**config.mk**
```make
export PLATFORM = ihp-sg13g2
export DESIGN_NAME = main_fsm_flat
export DESIGN_NICKNAME = d
export VERILOG_FILES = /design/src/rtl/main_fsm_pkg.sv /design/src/rtl/main_fsm_if.sv /design/src/rtl/main_fsm_outdec.sv /design/src/rtl/main_fsm.sv /design/src/flat_wrapper.sv
export SDC_FILE = /design/constraint.sdc
export NUM_CORES = 1
export LEC_CHECK = 0
export BUFFER_PORTS_ARGS = -buffer_cell sg13g2_buf_2
export CAP_MARGIN = 20
export CORE_AREA = 22 22 85 88
export DETAILED_ROUTE_END_ITERATION = 6
export DIE_AREA = 0 0 107 110
export GPL_ROUTABILITY_DRIVEN = 0
export HOLD_SLACK_MARGIN = 0.06
export PLACE_DENSITY_LB_ADDON = 0.1
export SKIP_CTS_REPAIR_TIMING = 1
export SYNTH_ARGS = -nofsm -noshare
export SYNTH_HDL_FRONTEND = slang
export SYNTH_SLANG_ARGS = --single-unit
```
**constraint.sdc**
```tcl
create_clock -name clk -period 0.9 [get_ports clk]
set_input_delay 0.135 -clock clk [delete_from_list [all_inputs] [get_ports clk]]
set_output_delay 0.135 -clock clk [all_outputs]
set_load 0.02 [all_outputs]
```
**src/rtl/main_fsm_pkg.sv**
```systemverilog
// Shared types and encodings for the multicycle controller state machine:
// state enum, datapath select codes, instruction classes and the control vector.
package main_fsm_pkg;

    typedef enum logic [3:0] {
        S_FETCH    = 4'd0,
        S_DECODE   = 4'd1,
        S_MEMADR   = 4'd2,
        S_MEMRD    = 4'd3,
        S_MEMWB    = 4'd4,
        S_MEMWR    = 4'd5,
        S_EXECUTER = 4'd6,
        S_EXECUTEI = 4'd7,
        S_ALUWB    = 4'd8,
        S_BRANCH   = 4'd9,
        S_UNKNOWN  = 4'd10
    } state_e;

    localparam logic [1:0] SRCA_REG      = 2'b00;
    localparam logic [1:0] SRCA_PC       = 2'b01;
    localparam logic [1:0] SRCA_ALUOUT   = 2'b10;

    localparam logic [1:0] SRCB_REG      = 2'b00;
    localparam logic [1:0] SRCB_IMM      = 2'b01;
    localparam logic [1:0] SRCB_FOUR     = 2'b10;

    localparam logic [1:0] RES_ALUOUT    = 2'b00;
    localparam logic [1:0] RES_DATA      = 2'b01;
    localparam logic [1:0] RES_ALURESULT = 2'b10;

    localparam logic [1:0] OP_DP         = 2'b00;
    localparam logic [1:0] OP_MEM        = 2'b01;
    localparam logic [1:0] OP_BR         = 2'b10;

    typedef struct packed {
        logic       ir_write;
        logic       adr_src;
        logic [1:0] alu_src_a;
        logic [1:0] alu_src_b;
        logic [1:0] result_src;
        logic       alu_op;
        logic       next_pc;
        logic       reg_w;
        logic       mem_w;
        logic       branch;
        logic       illegal;
    } ctrl_t;

    // All strobes low and all selects at code 00.
    function automatic ctrl_t ctrl_idle();
        ctrl_t c;
        c = '0;
        return c;
    endfunction

endpackage

```
**src/rtl/main_fsm_if.sv**
```systemverilog
// Controller <-> datapath bundle: instruction fields and memory ready in,
// per-cycle control strobes and mux selects out.
interface main_fsm_if;

    logic [1:0] Op;
    logic [5:0] Funct;
    logic       MemRdy;

    logic       IRWrite;
    logic       AdrSrc;
    logic [1:0] ALUSrcA;
    logic [1:0] ALUSrcB;
    logic [1:0] ResultSrc;
    logic       ALUOp;
    logic       NextPC;
    logic       RegW;
    logic       MemW;
    logic       Branch;
    logic       Illegal;

    modport master (
        input  Op, Funct, MemRdy,
        output IRWrite, AdrSrc, ALUSrcA, ALUSrcB, ResultSrc,
               ALUOp, NextPC, RegW, MemW, Branch, Illegal
    );

    modport slave (
        output Op, Funct, MemRdy,
        input  IRWrite, AdrSrc, ALUSrcA, ALUSrcB, ResultSrc,
               ALUOp, NextPC, RegW, MemW, Branch, Illegal
    );

endinterface

```
**src/rtl/main_fsm_outdec.sv**
```systemverilog
// Moore output decode: maps the registered state onto the control vector.
// Unused state encodings decode to an all-zero vector.
module main_fsm_outdec
    import main_fsm_pkg::*;
(
    input  state_e state_i,
    output ctrl_t  ctrl_o
);

    // State-to-control lookup; anything not named for a state stays 0.
    always_comb begin
        ctrl_o = ctrl_idle();
        case (state_i)
            S_FETCH: begin
                ctrl_o.ir_write   = 1'b1;
                ctrl_o.next_pc    = 1'b1;
                ctrl_o.alu_src_a  = SRCA_PC;
                ctrl_o.alu_src_b  = SRCB_FOUR;
                ctrl_o.result_src = RES_ALURESULT;
            end
            S_DECODE: begin
                ctrl_o.alu_src_a  = SRCA_PC;
                ctrl_o.alu_src_b  = SRCB_FOUR;
                ctrl_o.result_src = RES_ALURESULT;
            end
            S_MEMADR: begin
                ctrl_o.alu_src_a  = SRCA_REG;
                ctrl_o.alu_src_b  = SRCB_IMM;
            end
            S_MEMRD: begin
                ctrl_o.adr_src    = 1'b1;
                ctrl_o.result_src = RES_ALUOUT;
            end
            S_MEMWB: begin
                ctrl_o.result_src = RES_DATA;
                ctrl_o.reg_w      = 1'b1;
            end
            S_MEMWR: begin
                ctrl_o.adr_src    = 1'b1;
                ctrl_o.result_src = RES_ALUOUT;
                ctrl_o.mem_w      = 1'b1;
            end
            S_EXECUTER: begin
                ctrl_o.alu_src_a  = SRCA_REG;
                ctrl_o.alu_src_b  = SRCB_REG;
                ctrl_o.alu_op     = 1'b1;
            end
            S_EXECUTEI: begin
                ctrl_o.alu_src_a  = SRCA_REG;
                ctrl_o.alu_src_b  = SRCB_IMM;
                ctrl_o.alu_op     = 1'b1;
            end
            S_ALUWB: begin
                ctrl_o.result_src = RES_ALUOUT;
                ctrl_o.reg_w      = 1'b1;
            end
            S_BRANCH: begin
                ctrl_o.alu_src_a  = SRCA_ALUOUT;
                ctrl_o.alu_src_b  = SRCB_IMM;
                ctrl_o.result_src = RES_ALURESULT;
                ctrl_o.branch     = 1'b1;
            end
            S_UNKNOWN: begin
                ctrl_o.illegal    = 1'b1;
            end
            default: begin
                ctrl_o = ctrl_idle();
            end
        endcase
    end

endmodule

```
**src/rtl/main_fsm.sv**
```systemverilog
// Multicycle controller: state register plus next-state logic; outputs are a
// pure decode of the state register, so every strobe is glitch-free per cycle.
module main_fsm
    import main_fsm_pkg::*;
#(
    parameter int USE_MEMRDY = 0
) (
    input  logic       clk,
    input  logic       reset,
    main_fsm_if.master bus
);

    state_e state_q;
    state_e state_d;
    ctrl_t  ctrl_s;
    logic   mem_rdy_s;
    logic   unused_funct_s;

    // Without the handshake the memory is assumed to complete in one cycle.
    assign mem_rdy_s      = (USE_MEMRDY != 0) ? bus.MemRdy : 1'b1;
    assign unused_funct_s = ^bus.Funct[4:1];

    // State register; low reset forces FETCH immediately.
    always_ff @(posedge clk or negedge reset) begin
        if (!reset) begin
            state_q <= S_FETCH;
        end else begin
            state_q <= state_d;
        end
    end

    // Next-state rules; Op/Funct are consulted only in DECODE and MEMADR.
    always_comb begin
        state_d = S_FETCH;
        case (state_q)
            S_FETCH: begin
                if (mem_rdy_s) state_d = S_DECODE;
                else           state_d = S_FETCH;
            end
            S_DECODE: begin
                case (bus.Op)
                    OP_MEM: state_d = S_MEMADR;
                    OP_DP: begin
                        if (bus.Funct[5]) state_d = S_EXECUTEI;
                        else              state_d = S_EXECUTER;
                    end
                    OP_BR:   state_d = S_BRANCH;
                    default: state_d = S_UNKNOWN;
                endcase
            end
            S_MEMADR: begin
                if (bus.Funct[0]) state_d = S_MEMRD;
                else              state_d = S_MEMWR;
            end
            S_MEMRD: begin
                if (mem_rdy_s) state_d = S_MEMWB;
                else           state_d = S_MEMRD;
            end
            S_MEMWR: begin
                if (mem_rdy_s) state_d = S_FETCH;
                else           state_d = S_MEMWR;
            end
            S_EXECUTER: state_d = S_ALUWB;
            S_EXECUTEI: state_d = S_ALUWB;
            S_MEMWB:    state_d = S_FETCH;
            S_ALUWB:    state_d = S_FETCH;
            S_BRANCH:   state_d = S_FETCH;
            S_UNKNOWN:  state_d = S_FETCH;
            default:    state_d = S_FETCH;
        endcase
    end

    main_fsm_outdec u_outdec (
        .state_i (state_q),
        .ctrl_o  (ctrl_s)
    );

    assign bus.IRWrite   = ctrl_s.ir_write;
    assign bus.AdrSrc    = ctrl_s.adr_src;
    assign bus.ALUSrcA   = ctrl_s.alu_src_a;
    assign bus.ALUSrcB   = ctrl_s.alu_src_b;
    assign bus.ResultSrc = ctrl_s.result_src;
    assign bus.ALUOp     = ctrl_s.alu_op;
    assign bus.NextPC    = ctrl_s.next_pc;
    assign bus.RegW      = ctrl_s.reg_w;
    assign bus.MemW      = ctrl_s.mem_w;
    assign bus.Branch    = ctrl_s.branch;
    assign bus.Illegal   = ctrl_s.illegal;

endmodule

```
**src/flat_wrapper.sv**
```systemverilog
// flat-port wrapper written by rule: the top's interface ports become plain ports
module main_fsm_flat import main_fsm_pkg::*;
#(
    parameter int USE_MEMRDY = 0
)
  (clk, reset, bus_Op, bus_Funct, bus_MemRdy, bus_IRWrite, bus_AdrSrc, bus_ALUSrcA, bus_ALUSrcB, bus_ResultSrc, bus_ALUOp, bus_NextPC, bus_RegW, bus_MemW, bus_Branch, bus_Illegal);
  main_fsm_if bus_i ();
  input  logic clk;
  input  logic reset;
  input wire logic [$bits(bus_i.Op)-1:0] bus_Op;
  input wire logic [$bits(bus_i.Funct)-1:0] bus_Funct;
  input wire logic [$bits(bus_i.MemRdy)-1:0] bus_MemRdy;
  output wire logic [$bits(bus_i.IRWrite)-1:0] bus_IRWrite;
  output wire logic [$bits(bus_i.AdrSrc)-1:0] bus_AdrSrc;
  output wire logic [$bits(bus_i.ALUSrcA)-1:0] bus_ALUSrcA;
  output wire logic [$bits(bus_i.ALUSrcB)-1:0] bus_ALUSrcB;
  output wire logic [$bits(bus_i.ResultSrc)-1:0] bus_ResultSrc;
  output wire logic [$bits(bus_i.ALUOp)-1:0] bus_ALUOp;
  output wire logic [$bits(bus_i.NextPC)-1:0] bus_NextPC;
  output wire logic [$bits(bus_i.RegW)-1:0] bus_RegW;
  output wire logic [$bits(bus_i.MemW)-1:0] bus_MemW;
  output wire logic [$bits(bus_i.Branch)-1:0] bus_Branch;
  output wire logic [$bits(bus_i.Illegal)-1:0] bus_Illegal;
  assign bus_i.Op = bus_Op;
  assign bus_i.Funct = bus_Funct;
  assign bus_i.MemRdy = bus_MemRdy;
  assign bus_IRWrite = bus_i.IRWrite;
  assign bus_AdrSrc = bus_i.AdrSrc;
  assign bus_ALUSrcA = bus_i.ALUSrcA;
  assign bus_ALUSrcB = bus_i.ALUSrcB;
  assign bus_ResultSrc = bus_i.ResultSrc;
  assign bus_ALUOp = bus_i.ALUOp;
  assign bus_NextPC = bus_i.NextPC;
  assign bus_RegW = bus_i.RegW;
  assign bus_MemW = bus_i.MemW;
  assign bus_Branch = bus_i.Branch;
  assign bus_Illegal = bus_i.Illegal;
  main_fsm #(.USE_MEMRDY(USE_MEMRDY)) u_core (.clk(clk), .reset(reset), .bus(bus_i));
endmodule
```
==> results.md, run 1 <==
- Data arrival, critical path: 0.77 ns
- Most common cell after layout, fill and taps aside: buf_2
- Crit path time final: 0.909 ns
- Unrepaired setup endpoints after global routing: yes
- Util after Layout: 0.202
- WHS: 0.195 ns
- Critical path buffers and inverters: 1
- First-pass GRT wire length: 2380 µm
- H-tree depth: 1
- Floorplan core area: 0.00404 mm²
- Crit. End Element: output pin
- 1st-iter DRT viols: 20
- Synth Instances: 46
- Unique cell type count in the Yosys netlist: 18
- Fraction of Metal4 tracks used by global routing: 0
- Pins over their fanout limit: 0
- Horiz. Die Dim: 107 µm
- Slew @ Worst Pin: 0.162 ns
- Overall track demand over capacity in global routing: 0.0199
- Crit Path Max Fanout: 5
- Launch point of the worst reg-to-reg path: u_core.state_q[0]
- Fin Clk Skew: 0.00208 ns
- Clock-pin transition on the worst setup and hold timing paths: 0.03 ns
- Antenna violations before repair: 0
- Final period utilization: 1.01
- Violations in the final reports: setup timing
- FILL cells: 322
- Clock tree from TritonCTS: built
- Total clock buffers created by CTS: 3
- HPWL after DPL: 1290 µm
- Vias in the first global route: 383
- Critical Path Slowest Stage Cell: dfrbpq_2
- Busiest grt layer: Metal2
- Hold/Removal Path Class: in -> async
- Critical path required time: 0.76 ns
- Count of nets left with antenna violations after detail routing: 0
- Largest area contributor in the netlist: dfrbpq_1
- Largest delay share family, worst path: simple AND/OR/NAND/NOR gates
- Largest registers: u_core.state_q: 4 flops
- Die outline height: 110 µm
- Most frequent cells in the layout: buf_2 (22), buf_1 (8), nor3_1 (6)
- Leading cell types by total area after synthesis: dfrbpq_1 (31%), nor3_1 (11%), nand2b_1 (8.5%)
- Final number of setup-violating endpoints: 1
- Metal3 Track Usage GR: 0.0268
- Number of optimization iterations in the first detailed-route pass: 2
- Portion of synthesized cell area occupied by the leading cell type: 0.307
- Share of synthesized area occupied by flip-flops and latches: 0.307
- Layout net count: 83
- Total power density per cell area: 1790 mW/mm²
- Combined flip-flop and latch cell area: 203 µm²
- Total congestion overflow after global routing: 0
- Hold violation count in the final report: 0
- FP Rows: 17
- Worst path max stage delay: 0.21 ns
- Least setup slack across all paths after layout: -0.00875 ns
- IR Drop Worst-Case VDD: 5.51 mV
- Mean number of vias per cell: 4.86
- CP cell instances: nor2b_2 -> nand3b_1 -> o21ai_1 -> buf_2
- Syn Nets: 57
- Leakage: 199 nW
- Clk buf depth: 2
- Combined area of the multi-input logic cells: 336 µm²
- Root Buffer: buf_2
- Sink count of the clock tree: 4
- Number of placed instances with taps included: 64
- Area of the die: 0.0118 mm²
- Worst slew margin relative to its limit: 0.935
- Number of slew-limit violations in the final report: 0
- Status: complete, but fails checks
- Max reg flops: 4
- Routed wire per std cell: 22.7 µm
- Clock network latency to the later pin of the worst-skew pair: 0.13 ns
- Maximum operating frequency: 1100 MHz
- GR Util Metal2: 0.0560
- Number of standard cells in the final layout excluding fillers: 70
- Fraction of final layout cells with drive strength greater than 1: 0.457
- Post-synthesis average cell area: 13.9 µm²
- DR DRC count: 0
- Largest net degree at the start of global routing: 9
- Type of element launching the critical path: flip-flop
- Crit path from: u_core.state_q[0]
- Layout area overhead: 27.6%
- Number of tapcells: 0
- Final antenna diode count: 0
- Warnings from Yosys: 1
- Total standard cell area after synthesis: 639 µm²
- Register bit total from synthesis: 4
- IO Pins: 25
- Vias after detailed routing: 340
- WS Path Type: reg -> out
- Drt total wl: 1590 µm
- Port Buffer Count: 19
- Register containing the most flip-flops in the final layout: u_core.state_q
- Initial cell density of the core: 0.158
- Max-cap viol count: 0
## area by class of cell
cell class,count,share of cell area
flip-flops and latches,4,0.249
inverters,3,0.0223
clock buffers,3,0.0334
multi-input cells,33,0.412
repair buffers,27,0.283
## per-stage QoR
stage                     setup TNS (ns)  setup WS (ns)  area [µm²]  total power [mW]
after global placement                 0         0.0253         740              1.33
after global routing              -0.318        -0.0716         815              1.57
after CTS                         -0.619         -0.108         767              1.42
after floorplan                        0        0.00889         646              1.12
final                           -0.00875       -0.00875         815              1.46
after detailed placement               0         0.0472         740              1.31
## routing by layer
layer,share of wire,wire length [µm],vias to the layer above
Metal3,0.37,585,0
Metal1,-,-,200
Metal2,0.63,1000,140
Metal5,0,0,-
Metal4,0,0,0
## cells in the mapped netlist
cell type,count
nor2b_2,1
o21ai_1,1
buf_8,2
inv_1,3
nand2_1,1
or2_1,1
nor3_1,8
buf_16,1
a21oi_1,2
nor2_1,5
xnor2_1,1
buf_1,3
xor2_1,1
nand2b_1,6
nand3b_1,1
dfrbpq_1,4
a22oi_1,3
nor2b_1,2
## worst paths after layout
check | to | slack, ns | cells past startpoint
min | u_core.state_q[2] | 0.20 | 1
max | bus_ALUSrcB[0] | -0.009 | 4
max reg2reg | u_core.state_q[1] | 0.15 | 5
min reg2reg | u_core.state_q[0] | 0.42 | 3
min in group clk | u_core.state_q[0] | 0.24 | 4
max in group asynchronous | u_core.state_q[0] | 0.68 | 1
## kinds of logic (layout without fill, tap and decap cells)
| logic type | Yosys count | in the layout | synth area share |
|---|---|---|---|
| AOI/OAI and AO/OA | 6 | 6 | 0.0936 |
| buffers and inverters | 9 | 33 | 0.205 |
| xor gates and xnor gates | 2 | 2 | 0.0455 |
| and+or+nand+nor | 25 | 25 | 0.349 |
| DFF | 4 | 4 | 0.307 |
## power breakdown
group	internal, mW	switching (mW)
clock network	0.0648	0.0407
registers	0.374	0.0990
logic	0.389	0.487
(Power assumes the default switching activity.)
==> inputs of run 2 (changes only) <==
==> constraint.sdc (replaced) <==
create_clock -name clk -period 0.9 [get_ports clk]
set_input_delay 0.18 -clock clk [delete_from_list [all_inputs] [get_ports clk]]
set_output_delay 0.18 -clock clk [all_outputs]
set_load 0.02 [all_outputs]
==> results.md, run 2 (synthesis results as in run 1) <==
- Number of slew-limit violations in the final report: 0 (unchanged)
- Setup TNS Final: -0.627 ns (was -0.00875 ns)
- Hold/Removal Path Class: in -> async (unchanged)
- Layout net count: 94 (was 83)
- HPWL after DPL: 1380 µm (was 1290 µm)
- Least setup slack across all paths after layout: -0.0969 ns (was -0.00875 ns)
- Pins over their fanout limit: 0 (unchanged)
- Metal3 Track Usage GR: 0.0344 (was 0.0268)
- Floorplan core area: 0.00404 mm² (unchanged)
- Type of element launching the critical path: flip-flop (unchanged)
- Internal cell power: 1.11 mW (was 0.828 mW)
- Leakage: 195 nW (was 199 nW)
- Unrepaired setup endpoints after global routing: yes (unchanged)
- Total power density per cell area: 1830 mW/mm² (was 1790 mW/mm²)
- Sink count of the clock tree: 4 (unchanged)
- WS Path Type: reg -> out (unchanged)
- Final antenna diode count: 0 (unchanged)
- Total clock buffers created by CTS: 3 (unchanged)
- Clk buf depth: 2 (unchanged)
- Net switching fraction of the power: 0.392 (was 0.431)
- Vias after detailed routing: 385 (was 340)
- Horiz. Die Dim: 107 µm (unchanged)
- Fraction of final layout cells with drive strength greater than 1: 0.494 (was 0.457)
- H-tree depth: 1 (unchanged)
- Number of cells on the worst reg-to-reg path: 5 (unchanged)
- Crit path time final: 0.997 ns (was 0.909 ns)
- Total congestion overflow after global routing: 0 (unchanged)
- Critical path required time: 0.72 ns (was 0.76 ns)
- Largest registers: u_core.state_q: 4 flops (unchanged)
- Drt total wl: 1730 µm (was 1590 µm)
- Clk pwr share: 0.061 (was 0.073)
- Mean number of vias per cell: 4.75 (was 4.86)
- Most common cell after layout, fill and taps aside: buf_2 (unchanged)
- Violations in the final reports: setup timing (unchanged)
- Overall track demand over capacity in global routing: 0.0214 (was 0.0199)
- Register containing the most flip-flops in the final layout: u_core.state_q (unchanged)
- Most frequent cells in the layout: buf_2 (21), buf_1 (13), nor3_1 (6) (was buf_2 (22), buf_1 (8), nor3_1 (6))
- Crit. End Element: output pin (unchanged)
- Sequential share of power: 0.246 (was 0.325)
- Maximum operating frequency: 1000 MHz (was 1100 MHz)
- Hold violation count in the final report: 0 (unchanged)
- Clock tree from TritonCTS: built (unchanged)
- Number of tapcells: 0 (unchanged)
- Worst slew margin relative to its limit: 0.950 (was 0.935)
- Slew @ Worst Pin: 0.125 ns (was 0.162 ns)
- Port Buffer Count: 19 (unchanged)
- Data arrival, critical path: 0.82 ns (was 0.77 ns)
- Fin Clk Skew: 0.000769 ns (was 0.00208 ns)
- FP Rows: 17 (unchanged)
- Die outline height: 110 µm (unchanged)
- Switching Power: 0.716 mW (was 0.627 mW)
- Launch point of the worst reg-to-reg path: u_core.state_q[1] (was u_core.state_q[0])
- Root Buffer: buf_2 (unchanged)
- Final period utilization: 1.11 (was 1.01)
- Layout area overhead: 56.2% (was 27.6%)
- Power Total: 1.83 mW (was 1.46 mW)
- FILL cells: 303 (was 322)
- Routed wire per std cell: 21.3 µm (was 22.7 µm)
- Count of nets left with antenna violations after detail routing: 0 (unchanged)
- Antenna violations before repair: 0 (unchanged)
- IR Drop Worst-Case VDD: 4.65 mV (was 5.51 mV)
- Status: complete, but fails checks (unchanged)
- Largest net degree at the start of global routing: 8 (was 9)
- Endpoint of the lowest-slack register-to-register path: u_core.state_q[0] (was u_core.state_q[1])
- Worst-case register-to-register setup slack: 0.15 ns (about the same)
- First-pass GRT wire length: 2530 µm (was 2380 µm)
- IO Pins: 25 (unchanged)
- Max reg flops: 4 (unchanged)
- Clock-pin transition on the worst setup and hold timing paths: 0.03 ns (about the same)
- GR Util Metal2: 0.0531 (was 0.0560)
- Busiest grt layer: Metal2 (unchanged)
- 1st-iter DRT viols: 4 (was 20)
- Clock network latency to the later pin of the worst-skew pair: 0.14 ns (was 0.13 ns)
- Final number of setup-violating endpoints: 12 (was 1)
- Number of optimization iterations in the first detailed-route pass: 4 (was 2)
- Vias in the first global route: 386 (was 383)
- Crit Path Max Fanout: 3 (was 5)
- DR DRC count: 0 (unchanged)
- Max-cap viol count: 0 (unchanged)
- Fraction of Metal4 tracks used by global routing: 0 (unchanged)
- Combinational power share: 0.693 (was 0.602)
- Initial cell density of the core: 0.158 (unchanged)
- Area of the die: 0.0118 mm² (unchanged)
[run 2: layer usage]
| metal | vias up | routed length, µm |
|---|---|---|
| Metal4 | 0 | 4 |
| Metal2 | 161 | 1020 |
| Metal3 | 2 | 699 |
| Metal5 | - | 0 |
| Metal1 | 222 | - |
[run 2: worst max-delay path by stage]
stage	slack [ns]	from	cells past startpoint	end
4_1_cts	-0.16	u_core.state_q[0]	4	bus_ALUSrcB[0]
2_1_floorplan	-0.006	u_core.state_q[1]	5	bus_NextPC
6_report	-0.1	u_core.state_q[0]	5	bus_ResultSrc[1]
5_1_grt	-0.15	u_core.state_q[0]	5	bus_ResultSrc[1]
3_5_place_dp	0.008	u_core.state_q[0]	4	bus_ALUSrcB[0]
3_3_place_gp	0.001	u_core.state_q[0]	4	bus_ALUSrcB[0]
[run 2: power groups by stage]
stage | registers, mW | logic [mW] | clock network, mW
after floorplan | 0.409 | 0.724 | 0
after global placement | 0.455 | 0.936 | 0
after detailed placement | 0.449 | 0.927 | 0
after CTS | 0.448 | 0.925 | 0.112
after global routing | 0.465 | 1.37 | 0.124
final | 0.450 | 1.26 | 0.111
[run 2: layout make-up]
class | instances | area (µm²) | area share
Timing Repair Buffer | 38 | 405 | 0.405
Inverter | 3 | 23.6 | 0.0236
Sequential cell | 4 | 203 | 0.204
Clock buffer | 3 | 27.2 | 0.0273
Multi-Input combinational cell | 33 | 339 | 0.340
[run 2: stage by stage]
stage | setup slack, ns | instances | area, µm² | hold WS, ns | util
2_1_floorplan | -0.00643 | 46 | 655 | 0.277 | -
3_3_place_gp | 0.00104 | 69 | 787 | 0.383 | 0.195
3_5_place_dp | 0.00787 | 69 | 787 | 0.380 | 0.195
4_1_cts | -0.161 | 72 | 815 | 0.238 | 0.202
5_1_grt | -0.152 | 81 | 998 | 0.233 | 0.247
6_report | -0.0969 | 81 | 998 | 0.241 | 0.247
[run 2: critical path, stage by stage, from the launching register on]
cell and delay [ns]:
dfrbpq_2 0.19, nor2b_2 0.11, nand3b_1 0.14, buf_1 0.10
nand2b_1 0.04, buf_2 0.10
==> inputs of run 3 (changes only) <==
--- a/config.mk
+++ b/config.mk
@@ -11,6 +11,7 @@
 export DETAILED_ROUTE_END_ITERATION = 6
 export DIE_AREA = 0 0 107 110
 export GPL_ROUTABILITY_DRIVEN = 0
+export GPL_TIMING_DRIVEN = 0
 export HOLD_SLACK_MARGIN = 0.06
 export PLACE_DENSITY_LB_ADDON = 0.1
 export SKIP_CTS_REPAIR_TIMING = 1
==> results.md, run 3 (synthesis results as in run 1) <==
- Sum of Metal3 wire segment lengths after detailed routing: 717 µm (was 699 µm)
- Worst path max stage delay: 0.20 ns (was 0.19 ns)
- Final antenna diode count: 0 (unchanged)
- Unrepaired setup endpoints after global routing: yes (unchanged)
- Worst Setup Slack post-DPL: -0.201 ns (was 0.00787 ns)
- Fin Clk Skew: 0.00156 ns (was 0.000769 ns)
- Worst-case register-to-register setup slack: 0.15 ns (about the same)
- Critical path required time: 0.72 ns (about the same)
- Clk buf depth: 2 (unchanged)
- WHS: 0.247 ns (was 0.241 ns)
- Hold/Removal Path Class: in -> async (unchanged)
- Horiz. Die Dim: 107 µm (unchanged)
- Largest net degree at the start of global routing: 9 (was 8)
- Critical path depth in cells: 7 (was 5)
- HPWL after DPL: 1380 µm (about the same)
- Sequential share of power: 0.221 (was 0.246)
- IR Drop Worst-Case VDD: 5.08 mV (was 4.65 mV)
- Register containing the most flip-flops in the final layout: u_core.state_q (unchanged)
- DR DRC count: 0 (unchanged)
- 1st-iter DRT viols: 27 (was 4)
- Most common cell after layout, fill and taps aside: buf_2 (unchanged)
- Metal2 wire length: 1170 µm (was 1020 µm)
- Violations in the final reports: setup timing (unchanged)
- Launch point of the worst reg-to-reg path: u_core.state_q[1] (unchanged)
- Worst slew margin relative to its limit: 0.958 (was 0.950)
- Worst setup path end: bus_ALUSrcA[1] (was bus_ResultSrc[1])
- Overall track demand over capacity in global routing: 0.0208 (was 0.0214)
- Endpoint of the lowest-slack register-to-register path: u_core.state_q[0] (unchanged)
- Number of cells on the worst reg-to-reg path: 6 (was 5)
- Mean number of vias per cell: 4.62 (was 4.75)
- Status: complete, but fails checks (unchanged)
- Largest delay share family, worst path: buffers and inverters (was simple AND/OR/NAND/NOR gates)
- Most frequent cells in the layout: buf_2 (22), buf_1 (12), buf_8 (6) (was buf_2 (21), buf_1 (13), nor3_1 (6))
- Area of the die: 0.0118 mm² (unchanged)
- FP Rows: 17 (unchanged)
- Vias in the first global route: 381 (was 386)
- Critical Path Slowest Stage Cell: dfrbpq_2 (unchanged)
- Clock-pin transition on the worst setup and hold timing paths: 0.03 ns (about the same)
- Total clock buffers created by CTS: 3 (unchanged)
- Metal4 WL post-DR: 0 µm (was 4 µm)
- Crit path time final: 1.04 ns (was 0.997 ns)
- Final period utilization: 1.16 (was 1.11)
- Layout net count: 95 (was 94)
- Antenna violations before repair: 0 (unchanged)
- Combinational power share: 0.720 (was 0.693)
- Sink count of the clock tree: 4 (unchanged)
- Crit. End Element: output pin (unchanged)
- Total power density per cell area: 1800 mW/mm² (was 1830 mW/mm²)
- Initial cell density of the core: 0.158 (unchanged)
- Crit path from: u_core.state_q[1] (was u_core.state_q[0])
- Util after Layout: 0.263 (was 0.247)
- Final number of setup-violating endpoints: 13 (was 12)
- Leakage: 193 nW (was 195 nW)
- Max reg flops: 4 (unchanged)
- Floorplan core area: 0.00404 mm² (unchanged)
- Crit Path Max Fanout: 6 (was 3)
- Hold violation count in the final report: 0 (unchanged)
- Number of slew-limit violations in the final report: 0 (unchanged)
- Port Buffer Count: 19 (unchanged)
- Maximum operating frequency: 959 MHz (was 1000 MHz)
- Layout area overhead: 66.5% (was 56.2%)
- Net switching fraction of the power: 0.383 (was 0.392)
- Number of tapcells: 0 (unchanged)
- Routed wire per std cell: 23.0 µm (was 21.3 µm)
- First-pass GRT wire length: 2510 µm (was 2530 µm)
- Die outline height: 110 µm (unchanged)
- Power Total: 1.91 mW (was 1.83 mW)
- Max-cap viol count: 0 (unchanged)
- Count of nets left with antenna violations after detail routing: 0 (unchanged)
- Fraction of final layout cells with drive strength greater than 1: 0.524 (was 0.494)
- Clock network latency to the later pin of the worst-skew pair: 0.14 ns (about the same)
- Vias after detailed routing: 379 (was 385)
- Slew @ Worst Pin: 0.106 ns (was 0.125 ns)
- Total congestion overflow after global routing: 0 (unchanged)
- Clock tree from TritonCTS: built (unchanged)
- Number of optimization iterations in the first detailed-route pass: 2 (was 4)
- Largest registers: u_core.state_q: 4 flops (unchanged)
- Root Buffer: buf_2 (unchanged)
- Highest metal used: Metal3 (was Metal4)
- Clk pwr share: 0.060 (was 0.061)
- Least setup slack across all paths after layout: -0.143 ns (was -0.0969 ns)
- Critical path buffers and inverters: 5 (was 2)
- H-tree depth: 1 (unchanged)
- Pins over their fanout limit: 0 (unchanged)
- Internal cell power: 1.18 mW (was 1.11 mW)
- IO Pins: 25 (unchanged)
- Switching Power: 0.733 mW (was 0.716 mW)
- Number of placed instances with taps included: 68 (was 69)
- Data arrival, critical path: 0.86 ns (was 0.82 ns)
- WS Path Type: reg -> out (unchanged)
- Number of standard cells in the final layout excluding fillers: 82 (was 81)
- Most used cell, CP: buf_8
- Drt total wl: 1890 µm (was 1730 µm)
- CP cell instances: buf_8 -> nor2b_2 -> nand3b_1 -> buf_4 -> inv_2 -> buf_2 -> buf_8 (was nor2b_2 -> nand3b_1 -> buf_1 -> nand2b_1 -> buf_2)
- Type of element launching the critical path: flip-flop (unchanged)
[run 3: stage by stage]
stage / TNS (ns) / area [µm²]
2_1_floorplan: -0.00643 / 655
3_3_place_gp: -0.298 / 827
3_5_place_dp: -1.67 / 849
4_1_cts: -3.79 / 876
5_1_grt: -1.80 / 1060
6_report: -0.844 / 1060
[run 3: per-layer routing]
metal | vias to the layer above | global-route usage
Metal1 | 226 | -
Metal2 | 153 | 0.0515
Metal5 | - | 0
Metal4 | 0 | 0
Metal3 | 0 | 0.0338
[run 3: cell type report]
class / count / area (µm²)
repair buffers: 34 / 388
flip-flops and latches: 4 / 203
multi-input cells: 33 / 354
inverters: 3 / 18.1
clock buffers: 3 / 27.2
fillers: 294 / 2980
plain buffers: 5 / 72.6
[run 3: worst min path at each step]
| stage | cells after the start | end | from | slack [ns] |
|---|---|---|---|---|
| global placement | 2 | u_core.state_q[3] | u_core.state_q[3] | 0.36 |
| CTS | 1 | u_core.state_q[1] | reset | 0.24 |
| detailed placement | 3 | u_core.state_q[3] | u_core.state_q[2] | 0.38 |
| finish | 1 | u_core.state_q[0] | reset | 0.25 |
| floorplan | 0 | u_core.state_q[0] | reset | 0.28 |
| global route | 1 | u_core.state_q[0] | reset | 0.24 |
[run 3: worst reg2reg max path: stages (launching register included)]
cell and delay [ns]:
dfrbpq_2 0.20, buf_8 0.08, buf_1 0.08, buf_1 0.07, nor2_1 0.06, a21oi_1 0.06
nor3_1 0.07
[run 3: power groups by stage]
stage / registers (mW) / logic (mW) / clock network [mW]
floorplan: 0.409 / 0.724 / 0
global placement: 0.427 / 1.06 / 0
detailed placement: 0.426 / 1.06 / 0
CTS: 0.425 / 1.06 / 0.113
global route: 0.433 / 1.49 / 0.126
finish: 0.422 / 1.38 / 0.114
